**src/rtl/dmem_access_ctrl_if.sv**
```systemverilog
// Data-memory bus between the MEM-stage sequencer (master) and the external data RAM (slave).
//
// Handshake: the master holds doe (read) or dwe (write) high together with stable daddr,
// dbe and dwdata until the slave acknowledges by pulling dready_n low for one cycle.
// The transfer retires on the rising edge where the strobe is high and dready_n is low.
// For reads, drdata is sampled on that same edge. While no strobe is high, dready_n is ignored.
interface dmem_access_ctrl_if;
    logic [31:0] daddr;
    logic        doe;
    logic        dwe;
    logic [3:0]  dbe;
    logic [31:0] dwdata;
    logic        dready_n;
    logic [31:0] drdata;

    modport master (
        output daddr, doe, dwe, dbe, dwdata,
        input  dready_n, drdata
    );

    modport slave (
        input  daddr, doe, dwe, dbe, dwdata,
        output dready_n, drdata
    );
endinterface

```
**src/rtl/dmem_access_ctrl.sv**
```systemverilog
// MEM-stage data-memory sequencer: turns a load/store into one bus transaction,
// aligns store lanes and byte enables, extracts/extends load data, and stalls the
// pipeline through dbusy until the transaction retires.
module dmem_access_ctrl #(
    parameter int unsigned TIMEOUT_CYC = 15
) (
    input  logic          clk,
    input  logic          rst,           // asynchronous, active low
    input  logic [1:0]    MemRW_pype2,   // [1]=load, [0]=store, 2'b11 = load
    input  logic [31:0]   mem_addr,
    input  logic [31:0]   mem_wdata,
    input  logic [1:0]    mem_size,      // 00 byte, 01 half, 1x word
    input  logic          mem_unsigned,
    input  logic          nop_Mem,
    dmem_access_ctrl_if.master bus,
    output logic [31:0]   rdata,
    output logic          rdata_valid,
    output logic          dbusy,
    output logic          misalign_err,
    output logic          bus_err,
    output logic [1:0]    dbg_state_o
);

    localparam logic [1:0] S_IDLE    = 2'd0;
    localparam logic [1:0] S_RD_WAIT = 2'd1;
    localparam logic [1:0] S_WR_WAIT = 2'd2;
    localparam logic [1:0] S_DONE    = 2'd3;

    logic [1:0]  state_q, state_d;
    logic [7:0]  cnt_q, cnt_d;
    logic [31:0] rdata_q, rdata_d;
    logic        rvalid_q, rvalid_d;
    logic        berr_q, berr_d;

    // Transaction parameters captured when the request is accepted.
    logic [31:0] daddr_q;
    logic [3:0]  be_q;
    logic [31:0] wd_q;
    logic [1:0]  lane_q;
    logic [1:0]  size_q;
    logic        uns_q;

    logic        access_v, misalign_raw, req, in_wait;
    logic [3:0]  be_new;
    logic [31:0] wd_new;
    logic [7:0]  byte_sel;
    logic [15:0] half_sel;
    logic [31:0] load_ext;

    assign access_v     = (|MemRW_pype2) && !nop_Mem;
    assign misalign_raw = access_v &&
                          (((mem_size == 2'b01) && mem_addr[0]) ||
                           (mem_size[1] && (mem_addr[1:0] != 2'b00)));
    assign req          = access_v && !misalign_raw;
    assign in_wait      = (state_q == S_RD_WAIT) || (state_q == S_WR_WAIT);

    // Byte enables and lane-replicated store data for the incoming request.
    always_comb begin
        be_new = 4'b1111;
        wd_new = mem_wdata;
        case (mem_size)
            2'b00: begin
                be_new = 4'b0001 << mem_addr[1:0];
                wd_new = {4{mem_wdata[7:0]}};
            end
            2'b01: begin
                be_new = 4'b0011 << mem_addr[1:0];
                wd_new = {2{mem_wdata[15:0]}};
            end
            default: begin
                be_new = 4'b1111;
                wd_new = mem_wdata;
            end
        endcase
    end

    // Select the addressed lane of the read word and sign/zero-extend it.
    always_comb begin
        byte_sel = bus.drdata[7:0];
        case (lane_q)
            2'd0: byte_sel = bus.drdata[7:0];
            2'd1: byte_sel = bus.drdata[15:8];
            2'd2: byte_sel = bus.drdata[23:16];
            default: byte_sel = bus.drdata[31:24];
        endcase
        half_sel = lane_q[1] ? bus.drdata[31:16] : bus.drdata[15:0];
        case (size_q)
            2'b00:   load_ext = uns_q ? {24'b0, byte_sel} : {{24{byte_sel[7]}}, byte_sel};
            2'b01:   load_ext = uns_q ? {16'b0, half_sel} : {{16{half_sel[15]}}, half_sel};
            default: load_ext = bus.drdata;
        endcase
    end

    // Sequencer next state: accept, wait for ack or timeout, one retire cycle.
    always_comb begin
        state_d  = state_q;
        cnt_d    = cnt_q;
        rdata_d  = rdata_q;
        rvalid_d = 1'b0;
        berr_d   = 1'b0;
        case (state_q)
            S_IDLE: begin
                if (req) begin
                    state_d = MemRW_pype2[1] ? S_RD_WAIT : S_WR_WAIT;
                    cnt_d   = 8'd0;
                end
            end
            S_RD_WAIT, S_WR_WAIT: begin
                if (!bus.dready_n) begin
                    state_d = S_DONE;
                    if (state_q == S_RD_WAIT) begin
                        rdata_d  = load_ext;
                        rvalid_d = 1'b1;
                    end
                end else if (cnt_q == 8'(TIMEOUT_CYC - 1)) begin
                    state_d = S_DONE;
                    berr_d  = 1'b1;
                end else begin
                    cnt_d = cnt_q + 8'd1;
                end
            end
            default: state_d = S_IDLE;
        endcase
    end

    // FSM, counter and result registers.
    always_ff @(posedge clk or negedge rst) begin
        if (!rst) begin
            state_q  <= S_IDLE;
            cnt_q    <= 8'd0;
            rdata_q  <= 32'd0;
            rvalid_q <= 1'b0;
            berr_q   <= 1'b0;
        end else begin
            state_q  <= state_d;
            cnt_q    <= cnt_d;
            rdata_q  <= rdata_d;
            rvalid_q <= rvalid_d;
            berr_q   <= berr_d;
        end
    end

    // Capture the request so the bus stays stable while the pipeline inputs are frozen.
    always_ff @(posedge clk or negedge rst) begin
        if (!rst) begin
            daddr_q <= 32'd0;
            be_q    <= 4'd0;
            wd_q    <= 32'd0;
            lane_q  <= 2'd0;
            size_q  <= 2'd0;
            uns_q   <= 1'b0;
        end else if ((state_q == S_IDLE) && req) begin
            daddr_q <= {mem_addr[31:2], 2'b00};
            be_q    <= be_new;
            wd_q    <= wd_new;
            lane_q  <= mem_addr[1:0];
            size_q  <= mem_size;
            uns_q   <= mem_unsigned;
        end
    end

    // Bus is driven only while a transfer is pending; quiet otherwise.
    assign bus.doe    = (state_q == S_RD_WAIT);
    assign bus.dwe    = (state_q == S_WR_WAIT);
    assign bus.daddr  = in_wait ? daddr_q : 32'd0;
    assign bus.dbe    = in_wait ? be_q    : 4'd0;
    assign bus.dwdata = in_wait ? wd_q    : 32'd0;

    // Stall starts combinationally in the accept cycle and drops in the retire cycle.
    assign dbusy        = rst && (((state_q == S_IDLE) && req) || in_wait);
    assign misalign_err = rst && misalign_raw;
    assign rdata        = rdata_q;
    assign rdata_valid  = rvalid_q;
    assign bus_err      = berr_q;
    assign dbg_state_o  = state_q;

endmodule

```
**src/flat_wrapper.sv**
```systemverilog
// flat-port wrapper written by rule: the top's interface ports become plain ports
module dmem_access_ctrl_flat 
#(
    parameter int unsigned TIMEOUT_CYC = 15
)
  (clk, rst, MemRW_pype2, mem_addr, mem_wdata, mem_size, mem_unsigned, nop_Mem, rdata, rdata_valid, dbusy, misalign_err, bus_err, dbg_state_o, bus_daddr, bus_doe, bus_dwe, bus_dbe, bus_dwdata, bus_dready_n, bus_drdata);
  dmem_access_ctrl_if bus_i ();
  input  logic clk;
  input  logic rst;
  input  logic [1:0] MemRW_pype2;
  input  logic [31:0] mem_addr;
  input  logic [31:0] mem_wdata;
  input  logic [1:0] mem_size;
  input  logic mem_unsigned;
  input  logic nop_Mem;
  output logic [31:0] rdata;
  output logic rdata_valid;
  output logic dbusy;
  output logic misalign_err;
  output logic bus_err;
  output logic [1:0] dbg_state_o;
  output wire logic [$bits(bus_i.daddr)-1:0] bus_daddr;
  output wire logic [$bits(bus_i.doe)-1:0] bus_doe;
  output wire logic [$bits(bus_i.dwe)-1:0] bus_dwe;
  output wire logic [$bits(bus_i.dbe)-1:0] bus_dbe;
  output wire logic [$bits(bus_i.dwdata)-1:0] bus_dwdata;
  input wire logic [$bits(bus_i.dready_n)-1:0] bus_dready_n;
  input wire logic [$bits(bus_i.drdata)-1:0] bus_drdata;
  assign bus_daddr = bus_i.daddr;
  assign bus_doe = bus_i.doe;
  assign bus_dwe = bus_i.dwe;
  assign bus_dbe = bus_i.dbe;
  assign bus_dwdata = bus_i.dwdata;
  assign bus_i.dready_n = bus_dready_n;
  assign bus_i.drdata = bus_drdata;
  dmem_access_ctrl #(.TIMEOUT_CYC(TIMEOUT_CYC)) u_core (.clk(clk), .rst(rst), .MemRW_pype2(MemRW_pype2), .mem_addr(mem_addr), .mem_wdata(mem_wdata), .mem_size(mem_size), .mem_unsigned(mem_unsigned), .nop_Mem(nop_Mem), .bus(bus_i), .rdata(rdata), .rdata_valid(rdata_valid), .dbusy(dbusy), .misalign_err(misalign_err), .bus_err(bus_err), .dbg_state_o(dbg_state_o));
endmodule
```
**config.mk**
```make
export PLATFORM = asap7
export DESIGN_NAME = dmem_access_ctrl_flat
export DESIGN_NICKNAME = d
export VERILOG_FILES = /design/src/rtl/dmem_access_ctrl_if.sv /design/src/rtl/dmem_access_ctrl.sv /design/src/flat_wrapper.sv
export SDC_FILE = /design/constraint.sdc
export NUM_CORES = 1
export LEC_CHECK = 0
export BUFFER_PORTS_ARGS = -buffer_cell BUFx2_ASAP7_75t_R
export CELL_PAD_IN_SITES_DETAIL_PLACEMENT = 0
export CELL_PAD_IN_SITES_GLOBAL_PLACEMENT = 2
export CORE_AREA = 1.5 1.5 18.3 18.5
export CORNER = TC
export CTS_CLUSTER_DIAMETER = 50
export DETAILED_ROUTE_END_ITERATION = 6
export DIE_AREA = 0 0 19.8 20
export PLACE_DENSITY_LB_ADDON = 0.12
export SLEW_MARGIN = 20
export SYNTH_ARGS = -nofsm -noshare
export SYNTH_HDL_FRONTEND = slang
export SYNTH_SLANG_ARGS = --single-unit
export TNS_END_PERCENT = 20
```
**constraint.sdc**
```tcl
# times in ps, capacitances in fF
create_clock -name clk -period 390 [get_ports clk]
set_clock_uncertainty 5 [all_clocks]
set_input_delay 78 -clock clk [delete_from_list [all_inputs] [get_ports clk]]
set_output_delay 78 -clock clk [all_outputs]
set_load 2 [all_outputs]
```
==> results of run 1 <==
per-stage QoR:
stage          power [W]  TNS [ps]
6_report         0.00230    -0.646
5_1_grt          0.00239      -725
4_1_cts          0.00220     -12.8
3_5_place_dp     0.00178         0
3_3_place_gp     0.00178         0
2_1_floorplan    0.00147         0
path summary, 6_finish.rpt:
check | slack, ps | to | cells after the start
worst max-delay path | -0.4 | bus_dwdata[23] | 7
worst min-delay path | 9 | u_core.daddr_q[19] | 2
worst max register to register | 72 | u_core.rdata[9] | 6
worst min register to register | 51 | u_core.rdata[13] | 1
max in group asynchronous | 225 | u_core.rdata[27] | 4
min in group asynchronous | 19 | u_core.be_q[1] | 3
synthesized netlist by cell type:
library cell,n
XOR2x2,3
BUFx2,39
OAI22x1,1
OAI21x1,1
NOR2x1,109
AO22x1,10
BUFx4f,1
BUFx12f,1
INVx2,3
OR2x2,4
AND4x1,2
AND3x2,1
OA21x2,27
AOI22x1,15
OR4x1,5
AOI211x1,2
DFFASRHQNx1,115
TIELOx1,1
AO21x1,58
AOI21x1,29
AND5x1,1
OA22x2,5
OR3x1,30
NAND2x1,36
TIEHIx1,1
INVx1,59
AND2x2,40
BUFx3,4
BUFx6f,2
OA211x2,29
AO221x1,7
AND3x1,27
worst max-delay path, cell delays in order (launching register included):
cell	delay (ps)
DFFASRHQNx1	75
INVx2	19
AND2x4	24
NOR2x2	19
BUFx6f	25
BUFx12f	18
NOR2x1	14
BUFx3	20
cell type report:
class	count	share of cell area, %
Clock inverter	13	1.15
Tie cell	117	4.12
Clock buffer	19	3.02
Inverter	62	2.22
Multi-Input combinational cell	442	35.1
Tap cell	124	2.91
Timing Repair Buffer	240	16.4
Sequential cell	115	35.1
routing by layer:
layer	share of wire, %	track usage, %	vias to the layer above
M4	9.0	3.38	156
M2	39	17.5	3968
M1	-	-	2776
M6	0	0	0
M3	46	15.1	383
M5	6.6	3.44	0
M7	0	0	-
kinds of logic (layout without fill, tap and decap cells):
family / count (synthesis) / count (layout) / share of synthesized area (%)
other cells: 2 / 117 / 0.0934
xor+xnor: 3 / 3 / 0.514
flops: 115 / 115 / 46.5
buf+inv: 109 / 334 / 7.07
simple gates: 255 / 255 / 24.0
compound gates: 184 / 184 / 21.8
flip-flops by register name (all words and copies together), names as in the netlist, 2 cells and up:
register / cells
u_core.daddr_q: 30
u_core.size_q: 2
u_core.lane_q: 2
u_core.be_q: 4
u_core.wd_q: 32
u_core.rdata: 32
u_core.cnt_q: 8
u_core.dbg_state_o: 2
repair_timing:
| item | 4_1_cts | 5_1_grt |
|---|---|---|
| setup buffers | 2 | 6 |
| hold endpoints to repair | 10 | 8 |
| gates resized for setup | 11 | 65 |
| endpoints found under the setup margin | 63 | 63 |
| pin swaps | 1 | 1 |
| hold buffers | 1 | 1 |
| cloned | 2 | 4 |
power by group:
part	internal, W	switching, W
clock network	0.000216	0.000172
logic	0.000604	0.000587
registers	0.000581	0.000136
==> impl_metrics.ini, run 1 <==
[placed_design]
dp_hpwl_um = 1940
dp_slack_ps = 58.7
placedCellCount = 1084
place_congestion = 0.549
placed_area_um2 = 116
port_buffers = 210

[final_layout]
insertedDiodeCount = 0
final_cell_mix = BUFx2 (162), DFFASRHQNx1 (115), TIEHIx1 (115)
area_growth_pct = 32.5
multiInputGateArea_um2 = 43.6
fin_area_um2 = 124
final_cells = 1132
num-nets-final = 1100
layout_commonest_cell = BUFx2
drive_gt1_share_pct = 38.2
regArea_um2 = 43.6
post-route-util_pct = 44.3
fill_cells = 1629

[critical_path]
critPathArrivalTime_ps = 307
worstPathRequired_ps = 307
crit_path_start = u_core.dbg_state_o[0]
crit_fanout = 8
path_class = flip-flop to output port
startpoint_type = flip-flop
end_kind = output port
r2r-start = u_core.dbg_state_o[1]

[floorplanning]
die_h_um = 20
initial_core_util_pct = 33.4
design.die.area_um2 = 396
ios = 213
core-area_um2 = 280
die_w_um = 19.8
fp-row-count = 62

[global_route]
grt_pass1_vias = 6703
grt_max_degree = 112
grt_usage_pct = 8.00
grt_pass1_wl_um = 3960
overflow = 0

[logic_synthesis]
ys_types = 32
ys_warn_count = 1
synth_seq_cells = 115
netlist_instances = 668
syn_area_per_cell_um2 = 0.140
ys_seq_area_share_pct = 46.5
synth_area_leaders = DFFASRHQNx1 (47%), NOR2x1 (10%), AO21x1 (5.4%), AND2x2 (3.7%), AOI21x1 (3.6%)
synth.top_cell.area_share_pct = 46.5
synth_area_um2 = 93.7
synth_top_area_cell = DFFASRHQNx1

[routing]
firstDrtPassIters = 3
finalWirelength_um = 2670
wl_m4_um = 240
routed-wl-m3_um = 1220
drcViolationCount = 0
wl_m2_um = 1030
via_per_inst = 6.43
vias = 7283
postRouteAntennaNets = 0
routedWlPerCell_um = 2.36
drt_iter0_markers = 155

[power_and_ir_drop]
leakagePower_nw = 90.4
ir_worst_vdd_mv = 7.11
p_per_area_nw_per_um2 = 18500

[clocking]
cts_max_level = 4
cts_tree = done
cts_root_buffer = BUFx4
cts.sinks = 115
clkTransAtPathRegs_ps = 16
worstSkewPairLatency_ps = 85
clockBufferDepth = 2
cts_buffers = 17

[worst_hold_path]
hp-start = mem_addr[19]
hold_class = primary input to flip-flop

[timing]
maxSlewHeadroom_pct = 36.3
rsz0062_at_grt = yes
worstMarginPinSlew_ps = 204
max_freq_mhz = 2560
fin_crit_ps = 390
final.setup.worst_slack_ps = -0.374
hold_viol_final = 0
timing.hold.ws_ps = 9.04
drv_slew = 0
finalSetupViolCount = 3
final.period_utilization_pct = 100

[status]
violations = negative setup slack
status = complete, but fails checks

[job]
maxCapViolations = 0
Power figures use the tool's default switching activity.
==> run 2: changes to the inputs <==
--- a/config.mk
+++ b/config.mk
@@ -14,5 +14,5 @@
 export DETAILED_ROUTE_END_ITERATION = 6
 export DIE_AREA = 0 0 19.8 20
-export PLACE_DENSITY_LB_ADDON = 0.12
+export PLACE_DENSITY_LB_ADDON = 0.2
 export SLEW_MARGIN = 20
 export SYNTH_ARGS = -nofsm -noshare
--- a/constraint.sdc
+++ b/constraint.sdc
@@ -4,3 +4,3 @@
 set_input_delay 78 -clock clk [delete_from_list [all_inputs] [get_ports clk]]
 set_output_delay 78 -clock clk [all_outputs]
-set_load 2 [all_outputs]
+set_load 10 [all_outputs]
==> run 2 against run 1 <==
Against the previous run:
- the run still ends with negative setup slack unresolved
- worst setup slack got worse by 9.1 ps
- register-to-register slack got worse by 9.6 ps
- non-clock buffer count rose by 3
- worst hold slack got worse by 1.8 ps
- combinational power rose by 55%
- clock power fell by 2%
- critical path depth fell by 1
- clock-buffer cell count did not move
- flip-flop and latch count did not move
- die area did not move
- final cell count rose by 0.27%
- sequential power rose by 2%
- largest cell class is now multi-input gates
==> impl_metrics.ini, run 2 (synthesis gave the netlist of run 1 again) <==
[power_and_ir_drop]
comb_power_share_pct = 62.3
internal_power_w = 0.00146
totalPowerFinal_w = 0.00295
ir_worst_vdd_mv = 7.87
power.switching_w = 0.00149
p_seq_share_pct = 24.7
leakagePower_nw = 94.8
p_clk_share_pct = 12.9
p_per_area_nw_per_um2 = 23200
p_sw_share_pct = 50.6

[timing]
finalSetupViolCount = 62
drv_slew = 0
final.period_utilization_pct = 102
worstMarginPinSlew_ps = 175
rsz0062_at_grt = yes
max_freq_mhz = 2500
maxSlewHeadroom_pct = 45.3
hold_viol_final = 0
fin_crit_ps = 399
final.setup.worst_slack_ps = -9.42

[routing]
finalWirelength_um = 2720
vias = 7470
firstDrtPassIters = 3
via_per_inst = 6.58
postRouteAntennaNets = 0
routedWlPerCell_um = 2.40
drcViolationCount = 0
drt_iter0_markers = 184

[floorplanning]
die_w_um = 19.8
initial_core_util_pct = 33.4
design.die.area_um2 = 396
die_h_um = 20
ios = 213
fp-row-count = 62
core-area_um2 = 280

[clocking]
worstSkewPairLatency_ps = 86
cts.sinks = 115
cts_max_level = 4
clockBufferDepth = 2
cts_tree = done
cts_buffers = 17
clkTransAtPathRegs_ps = 16
cts_root_buffer = BUFx4

[critical_path]
crit_family = buffers and inverters
max_stage_delay_ps = 74
cp.buffers_inverters = 3
worstPathRequired_ps = 307
crit_fanout = 12
cp_cell_sequence = INVx2 > AND2x4 > NOR2x2 > BUFx4f > NOR2x1 > BUFx3
end_kind = output port
startpoint_type = flip-flop
crit_slowest_cell = DFFASRHQNx1
critPathArrivalTime_ps = 316
path_class = flip-flop to output port

[status]
violations = negative setup slack
status = complete, but fails checks

[job]
maxCapViolations = 0

[final_layout]
fill_cells = 1571
multiInputGateArea_um2 = 44.7
final_cell_mix = BUFx2 (145), DFFASRHQNx1 (115), TIEHIx1 (115)
layout_commonest_cell = BUFx2
insertedDiodeCount = 0
fin_area_um2 = 127
drive_gt1_share_pct = 40.3
num-nets-final = 1103
area_growth_pct = 35.6
regArea_um2 = 43.6

[worst_hold_path]
hold_class = primary input to flip-flop

[global_route]
grt_pass1_wl_um = 4090
grt_usage_pct = 8.33
grt_max_degree = 112
overflow = 0
grt_pass1_vias = 6931

[placed_design]
port_buffers = 210
place_congestion = 0.558
dp_hpwl_um = 1980
dp_slack_ps = 45.4
placed_area_um2 = 116
## run 2: cell count changes in the layout (fill, tap and decap cells not counted), moves of 2 or more
cell     previous run  this run
BUFx12f             6         2
BUFx3              65        53
BUFx6f              5        26
NOR2x1            108        89
BUFx2             162       145
BUFx4f              0        14
INVx4               4         6
BUFx10             17        20
NOR2x2              1        20
## run 2: metrics by stage
step	cells	hold slack [ps]	util, %	setup TNS [ps]
after floorplan	783	50.1	-	-828
after global placement	1087	51.7	41.3	0
after detailed placement	1087	52.1	41.3	0
after CTS	1135	5.87	45.1	-327
after global routing	1135	1.24	45.3	-1107
final	1135	7.23	45.3	-337
## run 2: area by class of cell
type	instances	area share, %
Timing Repair Buffer	243	17.3
Clock buffer	19	2.87
Tap cell	124	2.85
Inverter	62	2.17
Sequential cell	115	34.3
Clock inverter	13	1.29
Multi-Input combinational cell	442	35.2
Tie cell	117	4.03
## run 2: power groups by stage
stage                     registers [W]  logic [W]  clock network [W]
after floorplan                0.000703    0.00132                  0
after global placement         0.000730    0.00161                  0
after detailed placement       0.000728    0.00162                  0
after CTS                      0.000726    0.00183           0.000387
after global routing           0.000742    0.00191           0.000399
final                          0.000730    0.00184           0.000382
## run 2: worst paths after layout
path	from	end	slack, ps	depth (start not counted)
min in group asynchronous	rst	u_core.rdata[0]	22	3
max in group asynchronous	rst	u_core.wd_q[7]	284	3
max	u_core.dbg_state_o[1]	bus_dwdata[28]	-9	6
max reg2reg	u_core.dbg_state_o[1]	u_core.daddr_q[4]	63	7
min reg2reg	u_core.rdata[5]	u_core.rdata[5]	52	1
min	mem_addr[20]	u_core.daddr_q[20]	7	2
## run 2: repair_timing
| item | CTS | global route |
|---|---|---|
| setup buffers | 9 | 0 |
| hold endpoints to repair | 5 | 0 |
| pin swaps | 0 | 1 |
| hold buffers | 2 | 0 |
| gates resized for setup | 144 | 15 |
| gates cloned | 5 | 0 |
| endpoints found under the setup margin | 64 | 67 |
## run 2: metal layers
layer	up-vias	GRT usage, %	wire, um
M1	2782	-	-
M2	4126	18.6	1050
M3	410	15.6	1250
M4	150	3.25	243
M5	2	3.70	176
M6	0	0	0
M7	-	0	0
==> run 3: changes to the inputs <==
--- a/constraint.sdc
+++ b/constraint.sdc
@@ -4,3 +4,3 @@
 set_input_delay 78 -clock clk [delete_from_list [all_inputs] [get_ports clk]]
 set_output_delay 78 -clock clk [all_outputs]
-set_load 10 [all_outputs]
+set_load 5 [all_outputs]
==> run 3 against run 2 <==
Against the previous run:
- the run still ends with negative setup slack unresolved
- critical endpoint is now bus_dwdata[5]
- worst setup slack improved by 4.3 ps
- worst hold slack gained 2.2 ps
- fmax rose by 1.1%
- clock power rose by 5.5%
- flip-flop and latch count did not move
- sequential power shrank 0.8%
==> impl_metrics.ini, run 3 (synthesis gave the netlist of run 1 again) <==
[clocking]
cts_max_level = 4
clockBufferDepth = 2
cts_buffers = 17
clkTransAtPathRegs_ps = 15
cts_tree = done
cts.sinks = 115
worstSkewPairLatency_ps = 83
cts_root_buffer = BUFx4

[timing]
finalSetupViolCount = 36
rsz0062_at_grt = yes
fin_crit_ps = 395
final.setup.worst_slack_ps = -5.08
maxSlewHeadroom_pct = 47.3
worstMarginPinSlew_ps = 169
drv_slew = 0
max_freq_mhz = 2530
hold_viol_final = 0
final.period_utilization_pct = 101

[routing]
finalWirelength_um = 2710
firstDrtPassIters = 3
wl_m2_um = 1070
via_per_inst = 6.56
postRouteAntennaNets = 0
routed-wl-m3_um = 1220
routedWlPerCell_um = 2.40
drt_iter0_markers = 149
vias = 7424
drcViolationCount = 0
wl_m4_um = 236

[status]
status = complete, but fails checks
violations = negative setup slack

[final_layout]
num-nets-final = 1102
layout_commonest_cell = BUFx2
area_growth_pct = 33.7
final_cells = 1132
fin_area_um2 = 125
drive_gt1_share_pct = 39.0
final_cell_mix = BUFx2 (153), DFFASRHQNx1 (115), TIEHIx1 (115)
post-route-util_pct = 44.7
insertedDiodeCount = 0

[floorplanning]
die_h_um = 20
core-area_um2 = 280
initial_core_util_pct = 33.4
ios = 213
fp-row-count = 62
die_w_um = 19.8
design.die.area_um2 = 396

[critical_path]
path_class = flip-flop to output port
startpoint_type = flip-flop
crit_fanout = 8
end_kind = output port
critPathArrivalTime_ps = 312
worstPathRequired_ps = 307

[power_and_ir_drop]
totalPowerFinal_w = 0.00257
ir_worst_vdd_mv = 6.72
p_per_area_nw_per_um2 = 20500
leakagePower_nw = 92.5

[worst_hold_path]
hold_class = primary input to flip-flop

[global_route]
grt_pass1_vias = 6915
grt_max_degree = 112
grt_pass1_wl_um = 4060
grt_usage_pct = 8.23
overflow = 0

[placed_design]
dp_hpwl_um = 1930
place_congestion = 0.547
port_buffers = 210
placed_area_um2 = 116
placedCellCount = 1085

[job]
maxCapViolations = 0
[run 3: cell types whose count changed in the layout (fill, tap and decap cells not counted), sizes merged]
cell	previous run	this run
CKINVDC	2	0
BUF	262	266
INV	73	68
[run 3: stage by stage]
stage	setup WS (ps)	setup TNS, ps	hold WS [ps]
2_1_floorplan	39.1	0	50.1
3_3_place_gp	56.7	0	51.6
3_5_place_dp	53.2	0	52.0
4_1_cts	-5.62	-131	0.00656
5_1_grt	-17.4	-710	5.01
6_report	-5.08	-62.2	9.41
[run 3: worst paths after layout]
path                                        from            endpoint  slack, ps  depth (start not counted)
max                        u_core.dbg_state_o[1]       bus_dwdata[5]         -5                          7
min                                 mem_addr[15]  u_core.daddr_q[15]          9                          2
max reg2reg                u_core.dbg_state_o[1]   u_core.daddr_q[8]         65                          7
min reg2reg                     u_core.rdata[13]    u_core.rdata[13]         51                          1
max in group asynchronous                    rst    u_core.rdata[12]        259                          4
min in group asynchronous                    rst     u_core.rdata[5]         16                          3
[run 3: where the power goes]
part           switching, W  internal (W)  leakage (nW)  total (W)
sequential         0.000143      0.000581          20.2   0.000724
clock              0.000153      0.000250          7.43   0.000403
combinational      0.000808      0.000637          64.9    0.00144
[run 3: area by class of cell]
class,instances,area [um2]
multi-input cells,442,44.0
clock buffers,24,4.65
tie cells,117,5.12
fillers,1608,155
clock inverters,6,0.510
well taps,124,3.62
inverters,62,2.76
repair buffers,242,21.1
flip-flops and latches,115,43.6
[run 3: timing repair]
item | CTS | global route
hold buffers | 2 | 1
endpoints found under the setup margin | 63 | 67
cloned | 6 | 0
endpoints found under the hold margin | 6 | 5
pin swaps | 1 | 0
resized for setup | 65 | 24
setup buffers | 9 | 0
[run 3: critical path, cell delays in order (launching register included)]
cell         delay [ps]
DFFASRHQNx1          72
INVx2                14
AND2x2               26
NOR2x2               22
BUFx6f               26
BUFx16f              21
NOR2x1               13
BUFx3                25
[run 3: routing by layer]
metal  up-vias  GRT usage, %  part of all wire [%]
M7           -             0                     0
M6           0             0                     0
M5           0          3.59                   6.8
M4         160          3.10                   8.7
M3         415          15.2                    45
M2        4071          18.8                    39
M1        2778             -                     -
